[config.mk]
export PLATFORM = asap7
export DESIGN_NAME = roi_sequencer
export DESIGN_NICKNAME = d
export VERILOG_FILES = /design/src/rtl/roi_sequencer.sv
export SDC_FILE = /design/constraint.sdc
export NUM_CORES = 1
export LEC_CHECK = 0
export BUFFER_PORTS_ARGS = -buffer_cell BUFx4_ASAP7_75t_R
export CAP_MARGIN = 5
export CORE_AREA = 1 1 11.5 22.1
export CORNER = BC
export DETAILED_ROUTE_END_ITERATION = 16
export DIE_AREA = 0 0 12.5 23.1
export SYNTH_ARGS = -nofsm -noshare
export SYNTH_HDL_FRONTEND = slang
export SYNTH_SLANG_ARGS = --single-unit
[constraint.sdc]
# times in ps, capacitances in fF
create_clock -name CLK -period 620 [get_ports CLK]
set_input_delay 124 -clock CLK [delete_from_list [all_inputs] [get_ports CLK]]
set_output_delay 124 -clock CLK [all_outputs]
set_load 3 [all_outputs]
[src/rtl/roi_sequencer.sv]
// Frame-level ROI sequencer: walks source pixel addresses, latches the ROI origin
// per frame (with optional horizontal auto-pan) and ping-pongs frame-buffer banks.
module roi_sequencer #(
    parameter int SRC_WIDTH          = 640,
    parameter int SRC_HEIGHT         = 480,
    parameter int IMG_WIDTH_MAX_LOG2 = 6
) (
    input  logic                          CLK,
    input  logic                          RESET,
    input  logic                          FRAME_START,
    input  logic                          PIX_VALID,
    input  logic [IMG_WIDTH_MAX_LOG2-1:0] IMAGE_WIDTH,
    input  logic [10:0]                   CFG_X0,
    input  logic [9:0]                    CFG_Y0,
    input  logic                          CFG_WE,
    input  logic                          PAN_EN,
    input  logic [3:0]                    PAN_STEP,
    input  logic                          BUF_RELEASE,
    output logic [10:0]                   ADDR_H,
    output logic [9:0]                    ADDR_V,
    output logic [10:0]                   ROI_X0,
    output logic [9:0]                    ROI_Y0,
    output logic                          BANK_SEL,
    output logic                          BANK_READY,
    output logic                          FRAME_ERR,
    output logic [7:0]                    DROP_CNT
);

    typedef enum logic [1:0] {IDLE, ACTIVE, SWAP_WAIT} state_t;

    state_t      state, state_n;
    logic [10:0] pend_x, pend_x_n, roi_x_n, addr_h_n, pan_x;
    logic [9:0]  pend_y, pend_y_n, roi_y_n, addr_v_n;
    logic        pan_left, pan_left_n, pan_flip, bank_n, ready_n, err_n;
    logic [7:0]  drop_n;
    logic [11:0] limit, sum;

    // Pan candidate computed in 12 bits so X0+STEP can never wrap before the clamp.
    always_comb begin
        limit    = 12'(SRC_WIDTH) - 12'(IMAGE_WIDTH);
        sum      = {1'b0, pend_x} + {8'd0, PAN_STEP};
        pan_x    = pend_x;
        pan_flip = 1'b0;
        if (!pan_left) begin
            if (sum > limit) begin
                pan_x    = limit[10:0];
                pan_flip = 1'b1;
            end else begin
                pan_x = sum[10:0];
            end
        end else begin
            if ({1'b0, pend_x} < {8'd0, PAN_STEP}) begin
                pan_x    = 11'd0;
                pan_flip = 1'b1;
            end else begin
                pan_x = pend_x - {7'd0, PAN_STEP};
            end
        end
    end

    always_ff @(posedge CLK or posedge RESET) begin
        if (RESET) state <= IDLE;
        else       state <= state_n;
    end

    always_comb begin
        state_n    = state;
        addr_h_n   = ADDR_H;
        addr_v_n   = ADDR_V;
        roi_x_n    = ROI_X0;
        roi_y_n    = ROI_Y0;
        pend_x_n   = pend_x;
        pend_y_n   = pend_y;
        pan_left_n = pan_left;
        bank_n     = BANK_SEL;
        drop_n     = DROP_CNT;
        ready_n    = 1'b0;
        err_n      = 1'b0;
        case (state)
            IDLE: begin
                if (FRAME_START) begin
                    state_n = ACTIVE;
                    roi_y_n = pend_y;
                    if (PAN_EN) begin
                        roi_x_n  = pan_x;
                        pend_x_n = pan_x;
                        if (pan_flip) pan_left_n = ~pan_left;
                    end else begin
                        roi_x_n = pend_x;
                    end
                end
            end
            ACTIVE: begin
                if (FRAME_START) begin
                    // Restart: a coincident pixel becomes (0,0) of the new frame.
                    err_n    = 1'b1;
                    roi_x_n  = pend_x;
                    roi_y_n  = pend_y;
                    addr_h_n = PIX_VALID ? 11'd1 : 11'd0;
                    addr_v_n = 10'd0;
                end else if (PIX_VALID) begin
                    if (ADDR_H == 11'(SRC_WIDTH - 1)) begin
                        addr_h_n = 11'd0;
                        if (ADDR_V == 10'(SRC_HEIGHT - 1)) begin
                            addr_v_n = 10'd0;
                            state_n  = SWAP_WAIT;
                        end else begin
                            addr_v_n = ADDR_V + 10'd1;
                        end
                    end else begin
                        addr_h_n = ADDR_H + 11'd1;
                    end
                end
            end
            SWAP_WAIT: begin
                if (FRAME_START && DROP_CNT != 8'hFF) drop_n = DROP_CNT + 8'd1;
                if (BUF_RELEASE) begin
                    bank_n  = ~BANK_SEL;
                    ready_n = 1'b1;
                    state_n = IDLE;
                end
            end
            default: state_n = IDLE;
        endcase
        // Host writes take priority over the pan update of the pending origin.
        if (CFG_WE) begin
            pend_x_n = CFG_X0;
            pend_y_n = CFG_Y0;
        end
    end

    always_ff @(posedge CLK or posedge RESET) begin
        if (RESET) begin
            ADDR_H     <= '0;
            ADDR_V     <= '0;
            ROI_X0     <= '0;
            ROI_Y0     <= '0;
            pend_x     <= '0;
            pend_y     <= '0;
            pan_left   <= 1'b0;
            BANK_SEL   <= 1'b0;
            BANK_READY <= 1'b0;
            FRAME_ERR  <= 1'b0;
            DROP_CNT   <= '0;
        end else begin
            ADDR_H     <= addr_h_n;
            ADDR_V     <= addr_v_n;
            ROI_X0     <= roi_x_n;
            ROI_Y0     <= roi_y_n;
            pend_x     <= pend_x_n;
            pend_y     <= pend_y_n;
            pan_left   <= pan_left_n;
            BANK_SEL   <= bank_n;
            BANK_READY <= ready_n;
            FRAME_ERR  <= err_n;
            DROP_CNT   <= drop_n;
        end
    end

endmodule

Word-level counts from Yosys, hierarchy flattened. Index checks and enable logic that the tools add are counted. W data, S select, Z words.

Register bits after elaboration: 77. Output and inout bits: 53. Word-level logic and storage cells: 82.

Add/subtract/negate cells: 6. $lt $le $gt $ge: 2. Equal/unequal tests: 12. Multiplexer cells: 31. Bitwise logic cells: 2. Reductions and logical operators: 17.

Operators with widths (number): $mux W11 (11); $mux W10 (4); $pmux W11 S2 (1); $ne A2 B2 Y1 const B (7); $add A11 B4 Y12 (1); $gt A12 B12 Y1 (1); $mux W2 (6); $add A11 B1 Y11 const B (1); $eq A11 B10 Y1 const B (1); $lt A11 B4 Y1 (1); $sub A10 B6 Y11 const A (1); $sub A11 B4 Y11 (1); $add A10 B1 Y10 const B (1); $eq A10 B9 Y1 const B (1); $reduce_and A2 Y1 (5); $reduce_bool A2 Y1 (5); $add A8 B1 Y8 const B (1); $mux W1 (8); $ne A8 B8 Y1 const B (1); $pmux W2 S3 (1); $reduce_and A3 Y1 (2); $reduce_and A6 Y1 (1); $reduce_and A4 Y1 (1); $eq A2 B1 Y1 const B (1); other kinds (5) (6).

Longest topological paths before layout. Gate-level depths: netlist of the first run.

Word-level depth: 8. Depth in mapped cells: 14. Depth with buffers taken out: 14.

Worst setup path after synthesis of the first run. Ideal clock, no wire load.

Path type: input -> register. Start: input port PAN_STEP[0]. End: register ROI_X0[1]. Library setup time: 14.8 ps. Data arrival time: 391.8 ps. Slack: 213.4 ps. Stages on the path: 11. Path buffers: 0. Cell sequence: AND2x2 FAx1 OA22x2 AO211x2 OR3x2 AO22x1 OR5x1 NOR2x2 OA31x2 AO221x1 OA211x2.

Longest elaborated chain between the ends: 7. Elaborated cells on any way between the ends: 10. Those cells by class: 2 x add/sub; 2 x order compare; 6 x mux.

RTL lines: from (decl) (RTL line 17) `input logic [3:0] PAN_STEP,`; $add A11 B4 Y12 (RTL line 41) `sum = {1'b0, pend_x} + {8'd0, PAN_STEP};`; $gt A12 B12 Y1 (RTL line 45) `if (sum > limit) begin`; $mux W11 (RTL line 45); $mux W11 * (RTL line 44) `if (!pan_left) begin`; $mux W11 * (RTL line 84) `if (PAN_EN) begin`; $mux W11 * (RTL line 81) `if (FRAME_START) begin`; $pmux W11 S2 * (RTL line 79) `case (state)`; to (signal assigned) (RTL line 148) `ROI_X0 <= roi_x_n;`; to (decl) (RTL line 21) `output logic [10:0] ROI_X0,`.

Every way passes the cells marked *; elsewhere a longest branch is shown, timed or not. The select of a mux whose other input is x is not followed. A chain may end at the register's enable or synchronous reset.

Worst setup path in the final report of the first run. Ends and elaborated chain as after synthesis.

==> results of run 1 <==
[cell type report]
cell class / instances / share of cell area (%)
multi-input combinational: 377 / 43.64
tie: 77 / 3.647
inverter: 86 / 4.152
clock buffer: 13 / 1.879
tap: 154 / 4.863
clock inverter: 2 / 0.1737
sequential: 77 / 31.61
timing repair buffer: 91 / 10.04
[registers in the layout (all words and copies together), names as in the netlist, 2 cells and up]
register  flops
pend_x       11
ROI_X0       11
pend_y       10
ROI_Y0       10
state         2
ADDR_V       10
ADDR_H       11
DROP_CNT      8
[worst max-delay path by stage]
| stage | slack [ps] | to | start |
|---|---|---|---|
| floorplan | 213 | ROI_X0[1] | PAN_STEP[0] |
| CTS | 226 | ROI_X0[1] | PAN_STEP[0] |
| global placement | 175 | ROI_X0[1] | PAN_STEP[0] |
| global route | 217 | ROI_X0[1] | PAN_STEP[0] |
| finish | 222 | ROI_X0[1] | PAN_STEP[0] |
| detailed placement | 174 | ROI_X0[1] | PAN_STEP[0] |
[cells by family (layout without fill, tap and decap cells)]
group           Yosys count  in the layout
compound gates          154            154
other cells               1             77
buf+inv                 109            192
fa+ha+maj                 6              6
simple gates            187            187
xor+xnor                 30             30
flops                    77             77
[power breakdown]
group / internal [mW] / total, mW / leakage, nW / switching [mW]
Clock: 0.0724 / 0.138 / 1.56 / 0.0653
Sequential: 0.156 / 0.172 / 8.80 / 0.0162
Combinational: 0.0837 / 0.167 / 38.9 / 0.0828
[through the flow]
step | hold slack (ps) | power [mW] | cells
2_1_floorplan | 37.30 | 0.3045 | 640
3_3_place_gp | 39.32 | 0.3409 | 862
3_5_place_dp | 40.05 | 0.3424 | 862
4_1_cts | 40.21 | 0.4792 | 877
5_1_grt | 40.62 | 0.4918 | 877
6_report | 40.22 | 0.4763 | 877
[cell usage in the layout, fill, tap and decap left out, types with 8 or more instances in the layout]
cell	count
AND2x2	22
AND3x1	26
AO21x1	36
BUFx4	99
DFFASRHQNx1	77
INVx1	82
NAND2x1	48
NOR2x1	10
OA211x2	13
OA21x2	56
OAI21x1	15
OR2x2	21
OR3x1	37
OR4x1	8
TIEHIx1	77
XNOR2x2	24
[cell usage after synthesis (3+ instances only)]
master,count
OR5x1,4
BUFx2,21
FAx1,4
AND3x1,26
AOI211x1,5
OAI21x1,15
NAND2x1,48
AND5x1,3
XNOR2x2,24
OA22x2,3
AND2x2,22
OR3x1,37
OA21x2,56
OR2x2,21
INVx1,83
OA211x2,13
AOI21x1,5
DFFASRHQNx1,77
AO21x1,36
NOR2x1,10
AO22x1,4
AO221x1,6
XOR2x2,6
AND4x1,3
OR4x1,8
[per-layer routing]
layer  share of wire, %  track usage (%)
M4                  5.9            1.813
M3                   59            18.59
M7                    0                0
M5                  4.3            3.016
M6                    0                0
M2                   31            13.77
[worst max-delay path: stages]
cell	delay, ps
BUFx4	16
AND2x2	16
FAx1	26
OA22x2	29
AO211x2	28
OR3x2	34
AO22x1	20
OR5x1	46
NOR2x2	21
OA31x2	26
AO221x1	20
OA211x2	20
==> impl_metrics.csv, run 1 <==
group,metric,value,unit
outcome,status,"completed",
placed_design,dp_worst_setup_slack,173.6,ps
timing,slew_viol_final,0,
drt,m4_wirelength,107,µm
synthesis,yosys_register_bits,77,
setup_path,r2r_slack,245,ps
synthesis,synth_area_leader_cell,"DFFASRHQNx1",
synthesis,ys_seq_area_share,38.89,%
placed_design,dp_hpwl,1.453,mm
job,max_cap_viol_count,0,
setup_path,cp-start-kind,"input port",
synthesis,avgSynthCellArea,0.1331,µm²
hold_path,hold_path.class,"flop to flop",
synthesis,synth_cells,564,
synthesis,synth_comb_area_leader,"compound AO/OA/AOI/OAI gates",
clock_network,ctsResizeCount,0,
synthesis,synth_adder_area_share,1.437,%
placed_design,io_buffers,90,
clock_network,cts_made_buffers,9,
timing,layout_min_cycle_time,397.6,ps
synthesis,syn_area,75.06,µm²
synthesis,yosysWarnings,1,
drt,routedWlPerCell,2.055,µm
clock_network,clk_path_buf_depth,2,
drt,m3_length,1.057,mm
global_routing,track_usage,7.774,%
layout,areaGrowthSynthToFinish,23.04,%
timing,post-route-period-util,64.13,%
synthesis,ys.flop_type,"DFFASRHQNx1",
clock_network,htree_levels,3,
timing,slew_headroom,20.90,%
synthesis,synth_xor_area_share,6.410,%
clock_network,cts_setup_buffers,0,
layout,regArea,29.19,µm²
die,io-pin-count,91,
die,placement_rows,77,
setup_path,cp.arrival,432,ps
setup_path,reg2reg_depth,12,
hold_path,min-delay-start,"ROI_X0[0]",
setup_path,rr_startpoint,"pend_x[0]",
global_routing,grt_pass1_wl,2.806,mm
pwr,p_per_area,5157,nW/µm²
placed_design,globalplace.congestion,0.5175,
timing,setup_viol,0,
timing,worst_pin_slew,253.1,ps
pwr,vdd_ir_drop_max,2.073,mV
synthesis,synth_compound_area_share,23.19,%
clock_network,clk_pin_slew,18,ps
global_routing,grt_max_degree,78,
die,die_area,288.8,µm²
synthesis,ys_top_cells_by_area,"DFFASRHQNx1 39%, OA21x2 7.6%, NAND2x1 5.6%, XNOR2x2 5.1%, INVx1 4.8%",
timing,finalWorstSetupSlack,222.4,ps
clock_network,cts_tree,"done",
clock_network,clock-sinks,77,
clock_network,postCtsHoldBufs,0,
timing,setup_tns,0,ps
synthesis,synthArstFlopShare,100.0,%
layout,antenna_cells,0,
setup_path,crit_fanout,9,
timing,fin_skew,2.697,ps
timing,rsz0062_at_grt,"no",
layout,drive_above_1_share,36.65,%
setup_path,required,654,ps
drt,drc,0,
timing,fmax,2515,MHz
pwr,p_leak,49.28,nW
layout,nFillCells,1147,
timing,final_hold_viol_count,0,
drt,drt_iter0_drc,122,
drt,first_pass_iters,3,
layout,utilization,42.62,%
layout,multiInputGateArea,40.30,µm²
setup_path,timing.rr.end,"ROI_X0[1]",
synthesis,yosysTopAreaCellShare,38.89,%
drt,drtAntennaViolNets,0,
clock_network,clk_latency,48,ps
placed_design,placed_area,90.45,µm²
layout,final_nets,761,
synthesis,synth_simple_gate_area_share,22.65,%
drt,wl_m2,559,µm
die,die_h,23.10,µm
hold_path,whs_path_depth,1,
setup_path,crit_type,"input port to flop",
die,start_util,34.64,%
synthesis,synth.distinct_cells,41,
layout,finalInstanceArea,92.35,µm²
global_routing,grt_pass1_vias,5488,
clock_network,cts_root_buf,"BUFx4",
drt,viasPerCell,6.423,
hold_path,hold_end,"ROI_X0[0]",
global_routing,grt.overflow.total,0,
setup_path,cp-end-kind,"flop",
drt,wirelength,1.802,mm
die,die_w,12.50,µm
drt,vias,5633,
die,core,216.7,µm²
Note: power is estimated with default switching activity, not from simulation.
==> run 2, diff against run 1 <==
- clock period: 620 -> 400 ps (I/O delays scaled with it)
==> run 2 against run 1 <==
Against the previous run: die area is the same; register-to-register slack worse by 210 ps; clock-buffer cell count fell by 2; wire length fell by 0.39%.
==> impl_metrics.csv, run 2 (synthesized netlist as in run 1, its figures left out) <==
group,metric,value,unit
drt,drt_iter0_drc,131,
layout,drive_above_1_share,37.43,%
placed_design,dp_hpwl,1.456,mm
timing,post-route-period-util,90.29,%
setup_path,required,437,ps
placed_design,dp_worst_setup_slack,4.888,ps
clock_network,postCtsHoldBufs,0,
die,io-pin-count,91,
setup_path,cp-start-kind,"flop",
timing,slew_headroom,16.12,%
drt,routedWlPerCell,2.026,µm
job,max_cap_viol_count,0,
layout,top_regs,"ADDR_H (11), ROI_X0 (11), pend_x (11)",
layout,nFillCells,1159,
layout,regArea,29.19,µm²
timing,setup_tns,0,ps
placed_design,io_buffers,90,
global_routing,grt_pass1_vias,5486,
timing,rsz0062_at_grt,"no",
timing,fmax,2769,MHz
drt,vias,5596,
layout,utilization,42.86,%
drt,wirelength,1.795,mm
clock_network,cts_tree,"done",
drt,viasPerCell,6.316,
setup_path,cp.arrival,399,ps
global_routing,grt.overflow.total,0,
layout,final_nets,769,
layout,areaGrowthSynthToFinish,23.74,%
placed_design,globalplace.congestion,0.5225,
timing,layout_min_cycle_time,361.2,ps
global_routing,track_usage,7.830,%
timing,finalWorstSetupSlack,38.85,ps
drt,drc,0,
timing,fin_skew,3.699,ps
clock_network,cts_made_buffers,9,
setup_path,crit_fanout,9,
timing,final_hold_viol_count,0,
layout,final_cell_mix,"99 x BUFx4, 82 x INVx1, 77 x DFFASRHQNx1, 77 x TIEHIx1, 56 x OA21x2",
pwr,p_leak,49.81,nW
die,core,216.7,µm²
pwr,vdd_ir_drop_max,2.984,mV
clock_network,clk_path_buf_depth,2,
hold_path,hold_path.class,"flop to flop",
clock_network,ctsResizeCount,0,
clock_network,clock-sinks,77,
clock_network,htree_levels,3,
timing,setup_viol,0,
layout,multiInputGateArea,40.30,µm²
timing,slew_viol_final,0,
die,placement_rows,77,
clock_network,cts_setup_buffers,0,
drt,first_pass_iters,3,
layout,antenna_cells,0,
die,die_area,288.8,µm²
setup_path,crit_type,"flop to flop",
outcome,status,"completed",
pwr,p_per_area,7796,nW/µm²
die,die_w,12.50,µm
die,die_h,23.10,µm
pwr,power.total,0.7240,mW
layout,mostFrequentLayoutCell,"BUFx4",
timing,worst_pin_slew,268.4,ps
clock_network,cts_root_buf,"BUFx4",
clock_network,clk_latency,49,ps
drt,drtAntennaViolNets,0,
global_routing,grt_pass1_wl,2.818,mm
clock_network,clk_pin_slew,18,ps
die,start_util,34.64,%
global_routing,grt_max_degree,78,
setup_path,cp-end-kind,"flop",
## run 2: layout make-up
class / count / area share [%]
Inverter: 86 / 4.129
Timing Repair Buffer: 99 / 10.74
Tap cell: 154 / 4.835
Clock inverter: 5 / 0.4239
Clock buffer: 11 / 1.429
Tie cell: 77 / 3.626
Multi-Input combinational cell: 377 / 43.39
Sequential cell: 77 / 31.43
## run 2: worst paths after layout
check	from	end	slack [ps]	depth (start not counted)
setup / recovery	pend_x[1]	ROI_X0[1]	39	11
hold / removal	ROI_X0[0]	ROI_X0[0]	40	1
setup reg to reg	pend_x[1]	ROI_X0[1]	39	11
hold reg to reg	ROI_X0[0]	ROI_X0[0]	40	1
max in group asynchronous	RESET	ADDR_H[4]	252	2
min in group asynchronous	RESET	DROP_CNT[0]	86	2
## run 2: per-stage QoR
stage          std cells  hold slack (ps)  area, µm²
3_3_place_gp         870            40.93      91.15
4_1_cts              886            40.47      92.87
3_5_place_dp         870            40.38      91.15
2_1_floorplan        640            37.30      78.38
5_1_grt              886            41.96      92.87
6_report             886            39.79      92.87
## run 2: critical path, stage by stage, from the launching register on
cell	delay, ps
DFFASRHQNx1	55
INVx2	20
FAx1	31
OA22x2	29
AO211x2	28
OR4x1	33
AO221x1	25
OR5x1	37
NOR2x2	20
OA31x2	26
AO221x1	20
OA211x2	21
## run 2: power breakdown
part / switching [mW] / internal (mW)
combinational: 0.131 / 0.132
clock: 0.108 / 0.0885
sequential: 0.0232 / 0.241
total: 0.262 / 0.462
## run 2: layer usage
layer / global-route usage, % / wire length, µm / vias up
M1: - / - / 2142
M6: 0 / 0 / 0
M7: 0 / 0 / -
M5: 2.822 / 69 / 0
M4: 2.011 / 104 / 57
M3: 19.01 / 1058 / 248
M2: 13.54 / 563 / 3149
==> run 3, diff against run 2 <==
- BUFFER_PORTS_ARGS: -buffer_cell BUFx4_ASAP7_75t_R -> unset
- DONT_BUFFER_PORTS: unset -> 1
==> run 3 against run 2 <==
Against the previous run: flip-flop and latch count is the same; combinational power is 16% lower; highest routed layer unchanged; clock power shrank 12%; clock-buffer cell count shrank 2; sequential power barely moved.
==> impl_metrics.csv, run 3 (synthesized netlist as in run 1, its figures left out) <==
group,metric,value,unit
placed_design,io_buffers,0,
setup_path,crit_type,"flop to flop",
timing,rsz0062_at_grt,"no",
clock_network,postCtsHoldBufs,0,
timing,post-route-period-util,91.91,%
setup_path,cp.arrival,403,ps
drt,m3_length,1.030,mm
setup_path,cp.buffers_inverters,1,
drt,vias,5262,
global_routing,grt.overflow.total,0,
drt,m4_wirelength,132,µm
job,max_cap_viol_count,0,
drt,wirelength,1.779,mm
clock_network,cts_tree,"done",
global_routing,grt_pass1_wl,2.688,mm
layout,final_nets,676,
clock_network,cts_root_buf,"BUFx4",
die,start_util,34.64,%
global_routing,grt_pass1_vias,5058,
clock_network,cts_made_buffers,9,
pwr,p_leak,40.82,nW
setup_path,r2r_slack,32,ps
drt,viasPerCell,6.644,
layout,drive_above_1_share,28.21,%
drt,drc,0,
global_routing,track_usage,7.577,%
global_routing,grt_max_degree,78,
timing,slew_headroom,18.48,%
setup_path,rr_startpoint,"pend_x[1]",
clock_network,clock-sinks,77,
timing,slew_viol_final,0,
die,die_w,12.50,µm
setup_path,cp-start-kind,"flop",
drt,drt_iter0_drc,107,
timing,final_hold_viol_count,0,
setup_path,max_stage_delay,54,ps
timing,fmax,2720,MHz
setup_path,crit_fanout,9,
pwr,p_per_area,7911,nW/µm²
pwr,vdd_ir_drop_max,2.764,mV
setup_path,critical-path-top-delay-family,"simple AND/OR/NAND/NOR gates",
setup_path,reg2reg_depth,11,
layout,mostFrequentLayoutCell,"INVx1",
outcome,status,"completed",
die,io-pin-count,91,
placed_design,globalplace.congestion,0.5390,
placed_design,dp_hpwl,1.443,mm
hold_path,hold_path.class,"input port to flop",
setup_path,crit_path_top_delay_cell,"DFFASRHQNx1",
die,core,216.7,µm²
die,die_h,23.10,µm
clock_network,clk_path_buf_depth,2,
layout,top_regs,"ADDR_H (11), ROI_X0 (11), pend_x (11)",
setup_path,required,436,ps
setup_path,crit_chain,"INVx2, FAx1, OA22x2, AO211x2, OR3x2, AO22x1, OR5x1, OR2x2, AND5x1, AOI211x1, AO221x2",
clock_network,clk_pin_slew,19,ps
clock_network,ctsResizeCount,0,
timing,setup_viol,0,
hold_path,min-delay-start,"CFG_X0[9]",
hold_path,whs_path_depth,1,
timing,fin_skew,3.978,ps
clock_network,clk_latency,49,ps
timing,holdWs,30.72,ps
drt,wl_m2,526,µm
drt,first_pass_iters,4,
layout,areaGrowthSynthToFinish,10.72,%
layout,antenna_cells,0,
die,die_area,288.8,µm²
setup_path,timing.rr.end,"pend_x[3]",
timing,setup_tns,0,ps
clock_network,htree_levels,3,
drt,drtAntennaViolNets,0,
setup_path,cp-end-kind,"flop",
die,placement_rows,77,
drt,routedWlPerCell,2.246,µm
layout,final_cell_mix,"82 x INVx1, 77 x DFFASRHQNx1, 77 x TIEHIx1",
clock_network,cts_setup_buffers,0,
timing,layout_min_cycle_time,367.6,ps
timing,worst_pin_slew,260.8,ps
hold_path,hold_end,"pend_x[9]",
[run 3: cell types whose count changed in the layout (fill, tap and decap cells not counted), sizes merged]
cell  change
BUF      -95
INV       +1
[run 3: per-layer routing]
| metal | global-route usage (%) | part of all wire (%) | vias up |
|---|---|---|---|
| M5 | 3.267 | 5.1 | 0 |
| M1 | - | - | 1956 |
| M4 | 2.720 | 7.4 | 62 |
| M3 | 17.78 | 58 | 226 |
| M2 | 12.65 | 30 | 3018 |
| M6 | 0 | 0 | 0 |
| M7 | 0 | 0 | - |
[run 3: worst register-to-register path: stages, from the launching register on]
cell and delay (ps):
DFFASRHQNx1 54, INVx2 19, FAx1 32, OA22x2 30
AO211x2 28, OR3x2 36, AO22x1 21, OR5x1 46
OR2x2 28, AND5x1 23, AOI211x1 13, AO221x2 24
[run 3: report_power, final]
part / leakage (nW) / switching (mW) / internal, mW / total [mW]
clock: 1.03 / 0.110 / 0.0625 / 0.172
sequential: 8.80 / 0.0224 / 0.241 / 0.264
combinational: 31.0 / 0.121 / 0.101 / 0.222
[run 3: worst max path at each step]
stage / from / to / cells after the start
after floorplan: PAN_STEP[0] / ROI_X0[1] / 11
after global placement: PAN_STEP[0] / ROI_X0[1] / 11
after detailed placement: PAN_STEP[0] / ROI_X0[1] / 11
after CTS: pend_x[1] / pend_x[3] / 11
after global routing: pend_x[1] / pend_x[3] / 11
final: pend_x[1] / pend_x[3] / 11
[run 3: final cells by class]
type	count	area, µm²
Sequential cell	77	29.19
Inverter	86	3.835
Tie cell	77	3.368
Clock inverter	6	0.4811
Tap cell	154	4.491
Fill cell	1105	133.6
Multi-Input combinational cell	377	40.30
Clock buffer	9	0.9185
Timing Repair Buffer	6	0.5249
[run 3: per-stage QoR]
stage	power [mW]	std cells	worst slack, ps	cell area [µm²]	util [%]
after detailed placement	0.4911	777	16.52	81.71	37.71
after floorplan	0.4719	640	37.37	78.38	-
final	0.6575	792	32.37	83.11	38.36
after CTS	0.6599	792	33.92	83.11	38.36
after global placement	0.4891	777	18.95	81.71	37.71
after global routing	0.6780	792	22.64	83.11	38.36
